===== src/rtl/stream_insert_header_pkg.sv =====
// Shared definitions for the stream header insert/remove blocks.
// Lane ordering: lane DATA_BYTE_WD-1 (MSB byte) is first in stream order,
// so keep masks are contiguous from the MSB lane downward.
package stream_insert_header_pkg;

  typedef enum logic [1:0] {
    S_HDR  = 2'd0,
    S_BODY = 2'd1,
    S_TAIL = 2'd2
  } state_t;

  // Widest bus the mask helper can describe; callers size-cast down to W.
  localparam int MAX_BYTES = 64;

  // Byte count -> keep mask with the top cnt lanes of a w-lane beat set.
  function automatic logic [MAX_BYTES-1:0] keep_mask(input int w, input int cnt);
    logic [MAX_BYTES-1:0] m;
    m = '0;
    for (int i = 0; i < MAX_BYTES; i++)
      if (i < w && i >= w - cnt) m[i] = 1'b1;
    return m;
  endfunction

endpackage


===== src/rtl/stream_keep_cnt.sv =====
// MSB-contiguous keep -> byte count, plus a flag for holes in the mask.
// Shared with the header-removal block.
module stream_keep_cnt #(
  parameter int W  = 4,
  parameter int CW = $clog2(W + 1)
) (
  input  logic [W-1:0]  keep,
  output logic [CW-1:0] cnt,
  output logic          noncontig
);

  // run[i] is set when every lane from the MSB down to lane i is kept.
  logic [W-1:0] run;

  for (genvar g = 0; g < W; g++) begin : g_lane
    assign run[g] = &keep[W-1:g];
  end

  // Count of the contiguous run; any kept lane outside it is a hole.
  always_comb begin
    cnt = '0;
    for (int i = 0; i < W; i++) cnt = cnt + CW'(run[i]);
  end

  assign noncontig = |(keep & ~run);

endmodule


===== src/rtl/stream_insert_header.sv =====
// Prepends a 1..W byte header to a keep/last byte stream and re-packs the
// payload so every output beat is byte-dense. One registered output stage.
// Optional: define STREAM_INSERT_KEEP_CHECK_EN to add the sticky keep_err flag.
module stream_insert_header
  import stream_insert_header_pkg::*;
#(
  parameter int DATA_WD      = 32,
  parameter int DATA_BYTE_WD = DATA_WD / 8,
  parameter int BYTE_CNT_WD  = $clog2(DATA_BYTE_WD)
) (
  input  logic                    clk,
  input  logic                    rstn,
  input  logic                    valid_in,
  input  logic [DATA_WD-1:0]      data_in,
  input  logic [DATA_BYTE_WD-1:0] keep_in,
  input  logic                    last_in,
  output logic                    ready_in,
  output logic                    valid_out,
  output logic [DATA_WD-1:0]      data_out,
  output logic [DATA_BYTE_WD-1:0] keep_out,
  output logic                    last_out,
  input  logic                    ready_out,
`ifdef STREAM_INSERT_KEEP_CHECK_EN
  output logic                    keep_err,
`endif
  input  logic                    valid_insert,
  input  logic [DATA_WD-1:0]      data_insert,
  input  logic [BYTE_CNT_WD-1:0]  byte_insert_cnt,
  output logic                    ready_insert
);

  localparam int W  = DATA_BYTE_WD;
  localparam int NW = $clog2(W + 1);

  state_t             state, state_nxt;
  logic [DATA_WD-1:0] resid, resid_nxt;     // carried bytes, right-aligned
  logic [NW-1:0]      hdr_n, hdr_n_nxt;     // header length N of this packet
  logic [NW-1:0]      tail_n, tail_n_nxt;   // valid bytes left for the tail beat

  logic               slot_free, fire_in, fire_insert;
  logic               rdy_in_c, rdy_ins_c, load;
  logic [DATA_WD-1:0] beat_data, beat_bmask;
  logic [W-1:0]       beat_keep;
  logic               beat_last;
  logic [NW-1:0]      v_cnt, ins_n;
  logic               keep_noncontig;

  assign slot_free    = !valid_out || ready_out;
  assign ready_in     = rdy_in_c & rstn;
  assign ready_insert = rdy_ins_c & rstn;
  assign fire_in      = valid_in & ready_in;
  assign fire_insert  = valid_insert & ready_insert;
  assign ins_n        = NW'(byte_insert_cnt) + NW'(1);

  stream_keep_cnt #(.W(W), .CW(NW)) u_keep_cnt (
    .keep      (keep_in),
    .cnt       (v_cnt),
    .noncontig (keep_noncontig)
  );

  // Mask of the low n bytes; n == W yields all ones (shift past width is 0).
  function automatic logic [DATA_WD-1:0] low_bytes(input int n);
    return ~({DATA_WD{1'b1}} << (8 * n));
  endfunction

  // Invalid lanes are zeroed before they reach the output register.
  for (genvar g = 0; g < W; g++) begin : g_lane
    assign beat_bmask[8*g +: 8] = {8{beat_keep[g]}};
  end

  // Next-state, handshakes and the beat to load into the output register.
  always_comb begin : p_fsm
    int n_i, v_i;
    n_i        = int'(hdr_n);
    v_i        = int'(v_cnt);
    state_nxt  = state;
    resid_nxt  = resid;
    hdr_n_nxt  = hdr_n;
    tail_n_nxt = tail_n;
    rdy_in_c   = 1'b0;
    rdy_ins_c  = 1'b0;
    load       = 1'b0;
    beat_data  = '0;
    beat_keep  = '0;
    beat_last  = 1'b0;
    case (state)
      S_HDR: begin
        rdy_ins_c = 1'b1;
        if (fire_insert) begin
          resid_nxt = data_insert & low_bytes(int'(ins_n));
          hdr_n_nxt = ins_n;
          state_nxt = S_BODY;
        end
      end
      S_BODY: begin
        rdy_in_c = slot_free;
        if (fire_in) begin
          load      = 1'b1;
          beat_data = (resid << (8 * (W - n_i))) | (data_in >> (8 * n_i));
          resid_nxt = data_in & low_bytes(n_i);
          if (!last_in) begin
            beat_keep = '1;
          end else if (v_i + n_i <= W) begin
            // Last beat fits alongside the carried bytes.
            beat_keep = W'(keep_mask(W, n_i + v_i));
            beat_last = 1'b1;
            state_nxt = S_HDR;
          end else begin
            // Spill: the low bytes of this beat need one more output beat.
            beat_keep  = '1;
            tail_n_nxt = NW'(v_i + n_i - W);
            state_nxt  = S_TAIL;
          end
        end
      end
      S_TAIL: begin
        if (slot_free) begin
          load      = 1'b1;
          beat_data = resid << (8 * (W - n_i));
          beat_keep = W'(keep_mask(W, int'(tail_n)));
          beat_last = 1'b1;
          state_nxt = S_HDR;
        end
      end
      default: state_nxt = S_HDR;
    endcase
  end

  // State and residue registers.
  always_ff @(posedge clk or negedge rstn) begin
    if (!rstn) begin
      state  <= S_HDR;
      resid  <= '0;
      hdr_n  <= NW'(1);
      tail_n <= '0;
    end else begin
      state  <= state_nxt;
      resid  <= resid_nxt;
      hdr_n  <= hdr_n_nxt;
      tail_n <= tail_n_nxt;
    end
  end

  // Output register: load only into a free slot, drop valid once taken.
  always_ff @(posedge clk or negedge rstn) begin
    if (!rstn) begin
      valid_out <= 1'b0;
      data_out  <= '0;
      keep_out  <= '0;
      last_out  <= 1'b0;
    end else if (load) begin
      valid_out <= 1'b1;
      data_out  <= beat_data & beat_bmask;
      keep_out  <= beat_keep;
      last_out  <= beat_last;
    end else if (ready_out) begin
      valid_out <= 1'b0;
    end
  end

`ifdef STREAM_INSERT_KEEP_CHECK_EN
  logic keep_bad;
  assign keep_bad = (!last_in && keep_in != '1) || keep_noncontig ||
                    (last_in && keep_in == '0);

  // Sticky malformed-keep flag; only reset clears it.
  always_ff @(posedge clk or negedge rstn) begin
    if (!rstn)                    keep_err <= 1'b0;
    else if (fire_in && keep_bad) keep_err <= 1'b1;
  end
`else
  logic unused_keep_noncontig;
  assign unused_keep_noncontig = keep_noncontig;
`endif

endmodule


===== config.mk =====
export PLATFORM = ihp-sg13g2
export DESIGN_NAME = stream_insert_header
export DESIGN_NICKNAME = d
export VERILOG_FILES = /design/src/rtl/stream_insert_header_pkg.sv /design/src/rtl/stream_keep_cnt.sv /design/src/rtl/stream_insert_header.sv
export SDC_FILE = /design/constraint.sdc
export NUM_CORES = 1
export LEC_CHECK = 0
export ABC_AREA = 1
export CAP_MARGIN = 10
export CORE_UTILIZATION = 47
export CTS_CLUSTER_DIAMETER = 50
export DETAILED_ROUTE_END_ITERATION = 10
export DONT_BUFFER_PORTS = 1
export GPL_ROUTABILITY_DRIVEN = 0
export PLACE_DENSITY = 0.64
export SLEW_MARGIN = 30
export SYNTH_ARGS = -nofsm -noshare
export SYNTH_HDL_FRONTEND = slang
export SYNTH_SLANG_ARGS = --single-unit

===== constraint.sdc =====
create_clock -name clk -period 2.05 [get_ports clk]
set_clock_uncertainty 0.05 [all_clocks]
set_input_delay 0.205 -clock clk [delete_from_list [all_inputs] [get_ports clk]]
set_output_delay 0.205 -clock clk [all_outputs]
set_load 0.02 [all_outputs]

==> summary.txt, run 1 <==
Cells and area
  • Final Instance Count excl. Fillers: 771
  • Number of fill cells: 1034
  • Fin nets: 847
  • Ratio of cells with drive above 1 in the final layout: 8.04%
  • Area Overhead vs Synth: 16.1%
  • Antenna cell count: 0

STA
  • Fin. max-slew vios: 0
  • Setup violators final: 0
  • F_max: 0.531 GHz
  • Slew @ Worst Pin: 0.495 ns
  • Rel. slew slack: 80.3%
  • RSZ-0062 raised after global routing: false
  • Period utilisation layout: 91.9%
  • Fin. Hold Viols: 0
  • Final min period: 1.88 ns
  • Pins over their fanout limit: 1
  • Setup TNS: 0 ns

Drt
  • Drt pass-1 iters: 6
  • Final ANT Viol Nets: 0
  • Wire length per cell: 31.3 um
  • Vias/cell: 6.67
  • Detailed-route via count: 5144
  • DRC viols: 0
  • Final wirelength: 24200 um
  • Starting DRT DRC Count: 337

Global routing
  • Tot GR Track Use: 10.9%
  • First-pass GRT wire length: 35300 um
  • Largest net degree at the start of global routing: 43
  • Initial antenna violation count: 0
  • Vias in the first global route: 4979
  • Global route overflow: 0

Logic synthesis
  • Yosys warns: 1
  • Post-Syn Area: 0.00887 mm2
  • Biggest area consumer among synthesized cells: dfrbpq_1
  • Synth cell count leaders: nand2_1, o21ai_1, dfrbpq_1, nand3_1, a22oi_1
  • Seq/Total Area, Yosys: 43.1%
  • Syn Inst Count: 663
  • Synth Net Count: 739
  • Mean post-synth cell area: 13.4 um2
  • Flops & latches, synth: 78
  • Most area-consuming cells after synthesis: dfrbpq_1, nand2_1, o21ai_1
  • Most frequent cell after synthesis: nand2_1
  • Dominant synthesized flop cell: dfrbpq_1
  • Area share of the largest cell type after synthesis: 43.1%
  • Number of distinct library cells after synthesis: 30

Floorplanning
  • Chip width: 172 um
  • FP Rows: 35
  • Tap cells: 0
  • Total I/O pin count: 116
  • Die Footprint: 0.0297 mm2
  • Initial core utilization: 49.0%
  • Die Y: 172 um
  • Core area: 0.0181 mm2

Outcome
  • Failing checks: fanout limit
  • Outcome: finished, violations left

Clock network
  • Clk slew on worst S/H paths: 0.04 ns
  • CTS sink cnt: 78
  • Root Driver: buf_4
  • CTS tree: done
  • CTS max path bufs: 2
  • Num CTS Buffers: 17
  • H-tree depth: 4
  • Post-CTS setup buffers: 0
  • Worst-skew pair later-pin latency: 0.33 ns

Pwr
  • Peak supply drop: 25.6 mV
  • Pwr Density: 697 mW/mm2
  • Leakage: 539 nW
  • Total power: 0.00718 W

Placed design
  • IO Port Bufs: 0
  • Cell count after placement: 684
  • Post-DP HPWL: 17900 um

Setup path
  • Worst endpoint data arrival time: 2.04 ns
  • Critical-path maximum fanout: 8
  • Reg-to-reg slack, setup: 0.17 ns
  • RR Startpoint: hdr_n[0]$_DFFE_PN1P_
  • Worst EP required: 2.20 ns
  • Setup crit end kind: flop
  • CP Class: flop to flop
  • FF-to-FF End: resid[22]$_DFFE_PN0P_
  • CP Launch Type: flop
  • Reg2reg path depth: 7

Hold path
  • Hold EP: resid[15]$_DFFE_PN0P_
  • Hold depth: 3
  • Hold_sp: data_insert[15]
  • Hold crit path type: input pin to flop

Job
  • MaxCap Viol Count: 0
layer usage:
| layer | wire length, um | vias to the layer above | GRT usage (%) |
|---|---|---|---|
| Metal1 | - | 2490 | - |
| Metal5 | 0 | - | 0 |
| Metal2 | 11300 | 2396 | 26.2 |
| Metal3 | 11100 | 258 | 17.4 |
| Metal4 | 1830 | 0 | 0.905 |
state kept, by name (all words and copies together), names as in the netlist:
signal / flops
tail_n: 3
hdr_n: 3
data_out: 32
last_out: 1
keep_out: 4
state: 2
resid: 32
valid_out: 1
placed cells by master, fill, tap and decap left out, types with 3 or more instances in the layout:
cell           netlist  layout
buf_1               14      65
dfrbpq_1            78      78
inv_2                6       6
nor2_1              11      10
dlygate4sd3_1        0      53
nor2b_1              3       3
and2_1               3       3
nand2_1            225     225
o21ai_1            110     110
buf_8                1      16
a22oi_1             36      36
nand3_1             45      45
nand2b_2             7       7
a21oi_1              7       7
nor2_2               5       6
nand2_2             22      22
inv_1               32      34
nand2b_1            17      17
a21o_1              14      14
logic make-up after synthesis:
family	Yosys count	share of synthesized area [%]
and+or+nand+nor	345	31.6
AOI/OAI and AO/OA	169	18.7
DFF	78	43.1
buffers and inverters	68	6.11
xor gates and xnor gates	3	0.491
worst max-delay path by stage:
stage / slack [ns] / endpoint / startpoint / depth (start not counted)
floorplan: 0.74 / resid[24]$_DFFE_PN0P_ / rstn / 8
global placement: 0.34 / data_out[14]$_DFFE_PN0P_ / rstn / 9
detailed placement: 0.33 / data_out[14]$_DFFE_PN0P_ / rstn / 9
CTS: 0.15 / resid[28]$_DFFE_PN0P_ / state[1]$_DFFE_PN0P_ / 9
global route: 0.002 / resid[22]$_DFFE_PN0P_ / hdr_n[0]$_DFFE_PN1P_ / 7
finish: 0.17 / resid[22]$_DFFE_PN0P_ / hdr_n[0]$_DFFE_PN1P_ / 7
timing repair:
action | in CTS | in global routing
endpoints found under the setup margin | 0 | 6
hold buffers | 51 | 2
hold endpoints to repair | 37 | 2
resized for setup | 0 | 1
power breakdown:
part           internal [W]  switching, W
sequential          0.00291      0.000447
clock              0.000591      0.000438
combinational       0.00108       0.00171
metrics by stage:
step	instance area (um2)	utilization (%)	hold slack (ns)	setup slack, ns
after floorplan	8870	-	0.216	0.738
after global placement	8920	49.3	0.228	0.342
after detailed placement	8920	49.3	0.236	0.326
after CTS	10200	56.1	0.00191	0.154
after global routing	10300	56.9	0.00365	0.00236
final	10300	56.9	0.0120	0.167
worst max-delay path, stage by stage, from the launching register on:
cell and delay, ns:
dfrbpq_1 0.27, inv_2 0.05, buf_1 0.17, a21oi_1 0.17
nor2_1 0.38, a22oi_1 0.14, dlygate4sd3_1 0.43, o21ai_1 0.08
final cells by class:
cell class / count / area [um2] / share of cell area (%)
clock inverter: 2 / 10.9 / 0.106
timing repair buffer: 119 / 1350 / 13.1
multi-input combinational: 517 / 4510 / 43.8
clock buffer: 17 / 392 / 3.80
sequential: 78 / 3820 / 37.1
inverter: 38 / 218 / 2.11
Power figures use the tool's default switching activity.
==> run 2: changes to the inputs <==
--- a/config.mk
+++ b/config.mk
@@ -7,6 +7,7 @@
 export LEC_CHECK = 0
 export ABC_AREA = 1
 export CAP_MARGIN = 10
+export CORE_ASPECT_RATIO = 1.1
 export CORE_UTILIZATION = 47
 export CTS_CLUSTER_DIAMETER = 50
 export DETAILED_ROUTE_END_ITERATION = 10
==> constraint.sdc (replaced) <==
create_clock -name clk -period 2.2 [get_ports clk]
set_clock_uncertainty 0.05 [all_clocks]
set_input_delay 0.22 -clock clk [delete_from_list [all_inputs] [get_ports clk]]
set_output_delay 0.22 -clock clk [all_outputs]
set_load 0.02 [all_outputs]
==> run 2 against run 1 <==
  * The run ends with hold timing, fanout limit unresolved
  * Critical endpoint is now resid[16]$_DFFE_PN0P_
  * Largest cell class unchanged
  * Sequential share of layout area grew 1.4 points
  * Critical path type unchanged
  * Total power down 1.6%
  * Maximum frequency is 4.0% higher
  * Clock power increased by 50%
  * Highest routed layer is now Metal5
==> summary.txt, run 2 (synthesis gave the netlist of run 1 again) <==
Outcome
  • Outcome: finished, violations left
  • Failing checks: hold timing, fanout limit

STA
  • F_max: 0.552 GHz
  • Period utilisation layout: 82.3%
  • Slew @ Worst Pin: 0.506 ns
  • Setup violators final: 0
  • Fin. max-slew vios: 0
  • Final min period: 1.81 ns
  • Pins over their fanout limit: 2
  • Rel. slew slack: 79.8%
  • Fin. Hold Viols: 27
  • Final setup margin: 0.389 ns
  • Setup TNS: 0 ns
  • RSZ-0062 raised after global routing: false
  • Worst hold slack: -0.0158 ns

Floorplanning
  • Chip width: 166 um
  • Core area: 0.0183 mm2
  • Die Footprint: 0.0297 mm2
  • Total I/O pin count: 116
  • Die Y: 179 um
  • Initial core utilization: 48.6%
  • Tap cells: 0
  • FP Rows: 37

Global routing
  • Tot GR Track Use: 10.2%
  • Largest net degree at the start of global routing: 78
  • Vias in the first global route: 4664
  • Global route overflow: 0
  • First-pass GRT wire length: 33200 um
  • Initial antenna violation count: 0

Clock network
  • CTS sink cnt: 78
  • Worst-skew pair later-pin latency: 0.30 ns
  • Post-CTS sizing: 0
  • Num CTS Buffers: 17
  • CTS tree: done
  • Post-CTS setup buffers: 0
  • Clk slew on worst S/H paths: 0.03 ns
  • Root Driver: buf_8
  • H-tree depth: 4
  • CTS max path bufs: 2

Hold path
  • Hold crit path type: input pin to asynchronous set/reset pin

Setup path
  • Worst-path cell chain: inv_2 -> buf_1 -> a21oi_1 -> nor2_1 -> a22oi_1 -> dlygate4sd3_1 -> o21ai_1
  • CP delay by family, top: buffers and inverters
  • Setup crit end kind: flop
  • CP Launch Type: flop
  • Worst endpoint data arrival time: 1.94 ns
  • Delay of the slowest cell on the worst path: 0.43 ns
  • Critical-path maximum fanout: 8
  • Worst path buffer plus inverter count: 3
  • CP Class: flop to flop
  • Worst EP required: 2.33 ns
  • Critical path's slowest cell: dlygate4sd3_1

Cells and area
  • Area of the multi-input gates: 0.00451 mm2
  • Fin nets: 794
  • Biggest regs: data_out (32), resid (32), keep_out (4)
  • Ratio of cells with drive above 1 in the final layout: 8.36%
  • Most frequent cells in the layout: nand2_1, o21ai_1, dfrbpq_1, buf_1, nand3_1
  • Commonest non-fill, non-tap cell in the layout: nand2_1
  • Antenna cell count: 0
  • Number of fill cells: 1063
  • Register area: 0.00382 mm2
  • Area Overhead vs Synth: 11.9%

Drt
  • Drt pass-1 iters: 5
  • Vias/cell: 6.76
  • Detailed-route via count: 4853
  • Starting DRT DRC Count: 412
  • Wire length per cell: 31.3 um
  • DRC viols: 0
  • Final ANT Viol Nets: 0
  • Final wirelength: 22500 um

Placed design
  • Post-DP HPWL: 17800 um
  • IO Port Bufs: 0
  • Pre-CTS setup slack: 0.520 ns

Pwr
  • Pwr Density: 711 mW/mm2
  • Peak supply drop: 16.4 mV
  • Total power: 0.00706 W
  • Leakage: 571 nW

Job
  • MaxCap Viol Count: 0
## run 2: cell count changes in the layout (fill, tap and decap cells not counted), sizes merged
| cell | before | now |
|---|---|---|
| dlygate4sd3 | 53 | 16 |
| buf | 83 | 67 |
## run 2: per-stage QoR
stage          util (%)  instance area [um2]  hold slack (ns)  instances
6_report           54.4                 9930          -0.0158        718
2_1_floorplan         -                 8870            0.216        663
3_5_place_dp       48.8                 8910            0.230        683
3_3_place_gp       48.8                 8910            0.228        683
5_1_grt            54.4                 9930         -0.00304        718
4_1_cts            53.2                 9720          0.00749        705
## run 2: path summary, 6_finish.rpt
path / start / end / slack, ns / depth (start not counted)
min: rstn / resid[13]$_DFFE_PN0P_ / -0.02 / 0
max: hdr_n[0]$_DFFE_PN1P_ / resid[16]$_DFFE_PN0P_ / 0.39 / 7
min reg2reg: resid[24]$_DFFE_PN0P_ / resid[24]$_DFFE_PN0P_ / 0.24 / 2
min in group clk: data_in[7] / resid[7]$_DFFE_PN0P_ / 0.03 / 2
max in group asynchronous: rstn / resid[23]$_DFFE_PN0P_ / 1.42 / 1
max reg2reg: hdr_n[0]$_DFFE_PN1P_ / resid[16]$_DFFE_PN0P_ / 0.39 / 7
## run 2: worst register-to-register path, stage delays in order (launching register included)
cell           delay [ns]
dfrbpq_1             0.24
inv_2                0.05
buf_1                0.17
a21oi_1              0.16
nor2_1               0.38
a22oi_1              0.13
dlygate4sd3_1        0.43
o21ai_1              0.07
## run 2: power breakdown
part           switching, W  internal (W)  total [W]
Sequential         0.000408       0.00271    0.00312
Clock              0.000462       0.00109    0.00155
Combinational       0.00154      0.000848    0.00239
Total               0.00241       0.00465    0.00706
## run 2: cell type report
class / count / area share [%]
clock buffers: 17 / 7.54
clock inverters: 2 / 0.110
inverters: 38 / 2.19
multi-input cells: 517 / 45.4
flip-flops and latches: 78 / 38.5
repair buffers: 66 / 6.28
## run 2: metal layers
layer	vias up	share of wire (%)	track usage [%]	wire (um)
Metal1	2385	-	-	-
Metal2	2240	49	25.8	11100
Metal3	222	44	15.7	9810
Metal4	6	6.9	0.933	1550
Metal5	-	0.11	0	24
## run 2: timing repair
action                                  4_1_cts  5_1_grt
hold endpoints to repair                      2       17
hold buffers                                  3       13
endpoints found under the setup margin        0        0
==> run 3: changes to the inputs <==
--- a/config.mk
+++ b/config.mk
@@ -5,7 +5,7 @@
 export SDC_FILE = /design/constraint.sdc
 export NUM_CORES = 1
 export LEC_CHECK = 0
-export ABC_AREA = 1
+export ABC_AREA = 0
 export CAP_MARGIN = 10
 export CORE_ASPECT_RATIO = 1.1
 export CORE_UTILIZATION = 47
@@ -13,7 +13,7 @@
 export DETAILED_ROUTE_END_ITERATION = 10
 export DONT_BUFFER_PORTS = 1
 export GPL_ROUTABILITY_DRIVEN = 0
-export PLACE_DENSITY = 0.64
+export PLACE_DENSITY = 0.63
 export SLEW_MARGIN = 30
 export SYNTH_ARGS = -nofsm -noshare
 export SYNTH_HDL_FRONTEND = slang
==> constraint.sdc (replaced) <==
create_clock -name clk -period 1.8 [get_ports clk]
set_clock_uncertainty 0.05 [all_clocks]
set_input_delay 0.18 -clock clk [delete_from_list [all_inputs] [get_ports clk]]
set_output_delay 0.18 -clock clk [all_outputs]
set_load 0.02 [all_outputs]
==> run 3 against run 2 <==
  * The run ends with fanout limit unresolved
  * Maximum frequency is 6.8% higher
  * Utilization is 3.9 points higher
  * Die area up 4.8%
  * Flip-flop and latch count stayed put
  * Final area grew 13%
  * Area after synthesis is 6.1% higher
  * Critical path depth is 1 lower
  * Sequential power is 25% higher
  * Critical endpoint is now resid[3]$_DFFE_PN0P_
  * Largest cell class unchanged
  * Largest power group unchanged
==> summary.txt, run 3 <==
Outcome
  • Outcome: finished, violations left
  • Failing checks: fanout limit

Logic synthesis
  • Dominant synthesized flop cell: dfrbpq_1
  • Number of distinct library cells after synthesis: 33
  • Most frequent cell after synthesis: dfrbpq_1
  • Seq/Total Area, Yosys: 40.6%
  • Flops & latches, synth: 78
  • Mean post-synth cell area: 15.7 um2
  • Post-Syn Area: 0.00941 mm2
  • Synth cell count leaders: dfrbpq_1, o21ai_1, a22oi_1, nand2_1, a21oi_1
  • Synth Net Count: 676
  • Biggest area consumer among synthesized cells: dfrbpq_1
  • Most area-consuming cells after synthesis: dfrbpq_1, o21ai_1, a22oi_1
  • Area share of the largest cell type after synthesis: 40.6%
  • Yosys warns: 1
  • Syn Inst Count: 600

Clock network
  • Clk slew on worst S/H paths: 0.03 ns
  • Worst-skew pair later-pin latency: 0.30 ns
  • Num CTS Buffers: 17
  • Post-CTS setup buffers: 0
  • CTS sink cnt: 78
  • H-tree depth: 4
  • Root Driver: buf_8
  • CTS max path bufs: 2
  • CTS tree: done

Global routing
  • Vias in the first global route: 5167
  • Tot GR Track Use: 12.0%
  • First-pass GRT wire length: 40600 um
  • Initial antenna violation count: 0
  • Global route overflow: 0
  • Largest net degree at the start of global routing: 24

Placed design
  • Cell count after placement: 618
  • IO Port Bufs: 0
  • Post-DP HPWL: 20000 um

STA
  • F_max: 0.590 GHz
  • Period utilisation layout: 94.2%
  • Setup violators final: 0
  • RSZ-0062 raised after global routing: false
  • Setup TNS: 0 ns
  • Slew @ Worst Pin: 0.477 ns
  • Final min period: 1.70 ns
  • Fin. max-slew vios: 0
  • Rel. slew slack: 81.0%
  • Pins over their fanout limit: 1
  • Fin. Hold Viols: 0

Cells and area
  • Final Instance Count excl. Fillers: 715
  • Commonest non-fill, non-tap cell in the layout: buf_1
  • Area Overhead vs Synth: 19.7%
  • Fin nets: 791
  • Antenna cell count: 0
  • Biggest regs: data_out (32), resid (32), keep_out (4)
  • Ratio of cells with drive above 1 in the final layout: 5.45%
  • Most frequent cells in the layout: buf_1, dfrbpq_1, o21ai_1, dlygate4sd3_1, a22oi_1
  • Number of fill cells: 1005

Drt
  • DRT Metal2 WL: 13400 um
  • Vias/cell: 7.54
  • Wire length per cell: 38.6 um
  • Final wirelength: 27600 um
  • Final ANT Viol Nets: 0
  • DRC viols: 0
  • Drt pass-1 iters: 4
  • Highest routed layer: Metal5
  • Metal3 WL: 11800 um
  • Metal4 wire len: 2430 um
  • Starting DRT DRC Count: 486
  • Detailed-route via count: 5391

Pwr
  • Switch Pwr: 0.00295 W
  • Internal power: 0.00608 W
  • Pwr Density: 802 mW/mm2
  • Peak supply drop: 6.06 mV
  • Comb pwr share: 35.4%
  • Reg power frac: 43.3%
  • Share of total power in the clock network: 21.2%
  • Leakage: 586 nW
  • Sw frac: 32.6%

Floorplanning
  • FP Rows: 38
  • Tap cells: 0
  • Total I/O pin count: 116
  • Chip width: 170 um
  • Initial core utilization: 48.8%
  • Die Y: 183 um
  • Core area: 0.0193 mm2
  • Die Footprint: 0.0312 mm2

Setup path
  • Setup crit end kind: flop
  • CP Launch Type: flop
  • Worst EP required: 1.91 ns
  • Worst endpoint data arrival time: 1.81 ns
  • CP Class: flop to flop
  • Critical-path maximum fanout: 8

Job
  • MaxCap Viol Count: 0

Hold path
  • Hold crit path type: input pin to flop
==> run 3: cell type report <==
class | instances | area [um2] | area share (%)
clock inverter | 2 | 10.9 | 0.0966
timing repair buffer | 161 | 1820 | 16.2
multi-input combinational | 451 | 4820 | 42.8
inverter | 6 | 36.3 | 0.322
sequential | 78 | 3820 | 33.9
clock buffer | 17 | 749 | 6.65
==> run 3: routing by layer <==
metal | global-route usage (%) | up-vias
Metal1 | - | 2536
Metal3 | 17.3 | 300
Metal5 | 0 | -
Metal4 | 1.01 | 4
Metal2 | 31.2 | 2551
==> run 3: path summary, 6_finish.rpt <==
| check | start | to | slack, ns | cells after the start |
|---|---|---|---|---|
| max | state[1]$_DFFE_PN0P_ | resid[3]$_DFFE_PN0P_ | 0.10 | 6 |
| min | data_insert[5] | resid[5]$_DFFE_PN0P_ | 0.01 | 2 |
| max reg2reg | state[1]$_DFFE_PN0P_ | resid[3]$_DFFE_PN0P_ | 0.10 | 6 |
| min reg2reg | resid[24]$_DFFE_PN0P_ | resid[24]$_DFFE_PN0P_ | 0.24 | 2 |
| max in group asynchronous | rstn | data_out[21]$_DFFE_PN0P_ | 0.64 | 4 |
| min in group asynchronous | rstn | resid[23]$_DFFE_PN0P_ | 0.44 | 1 |
==> run 3: metrics by stage <==
stage	setup slack (ns)	hold WS (ns)	power [W]	utilization, %	cell area (um2)
floorplan	0.626	0.211	0.00590	-	9410
global placement	0.257	0.223	0.00659	48.4	9340
detailed placement	0.243	0.232	0.00666	48.4	9340
CTS	0.169	0.000130	0.00894	57.9	11200
global route	0.0313	0.00851	0.00947	58.3	11300
finish	0.104	0.0101	0.00903	58.3	11300
==> run 3: worst max-delay path: stages, from the launching register on <==
cell and delay (ns):
dfrbpq_1 0.22, nand2b_1 0.26, buf_1 0.16, a21oi_2 0.22, a22oi_1 0.13, dlygate4sd3_1 0.43, o21ai_1 0.09
==> run 3: timing repair <==
action                     CTS  global route
hold buffers                66             0
setup endpoints to repair    0             8
hold endpoints to repair    56             0
gates resized for setup      0             1
==> run 3: cells by family after synthesis <==
logic type	after synthesis	share of synthesized area (%)
compound gates	233	26.7
simple gates	190	19.2
mux	25	4.82
buf+inv	71	8.19
xor+xnor	3	0.463
flops	78	40.6
==> run 3: power groups by stage <==
stage,combinational [W],sequential [W],clock [W]
floorplan,0.00222,0.00368,0
global placement,0.00266,0.00393,0
detailed placement,0.00272,0.00394,0
CTS,0.00309,0.00392,0.00193
global route,0.00348,0.00398,0.00201
finish,0.00320,0.00391,0.00192
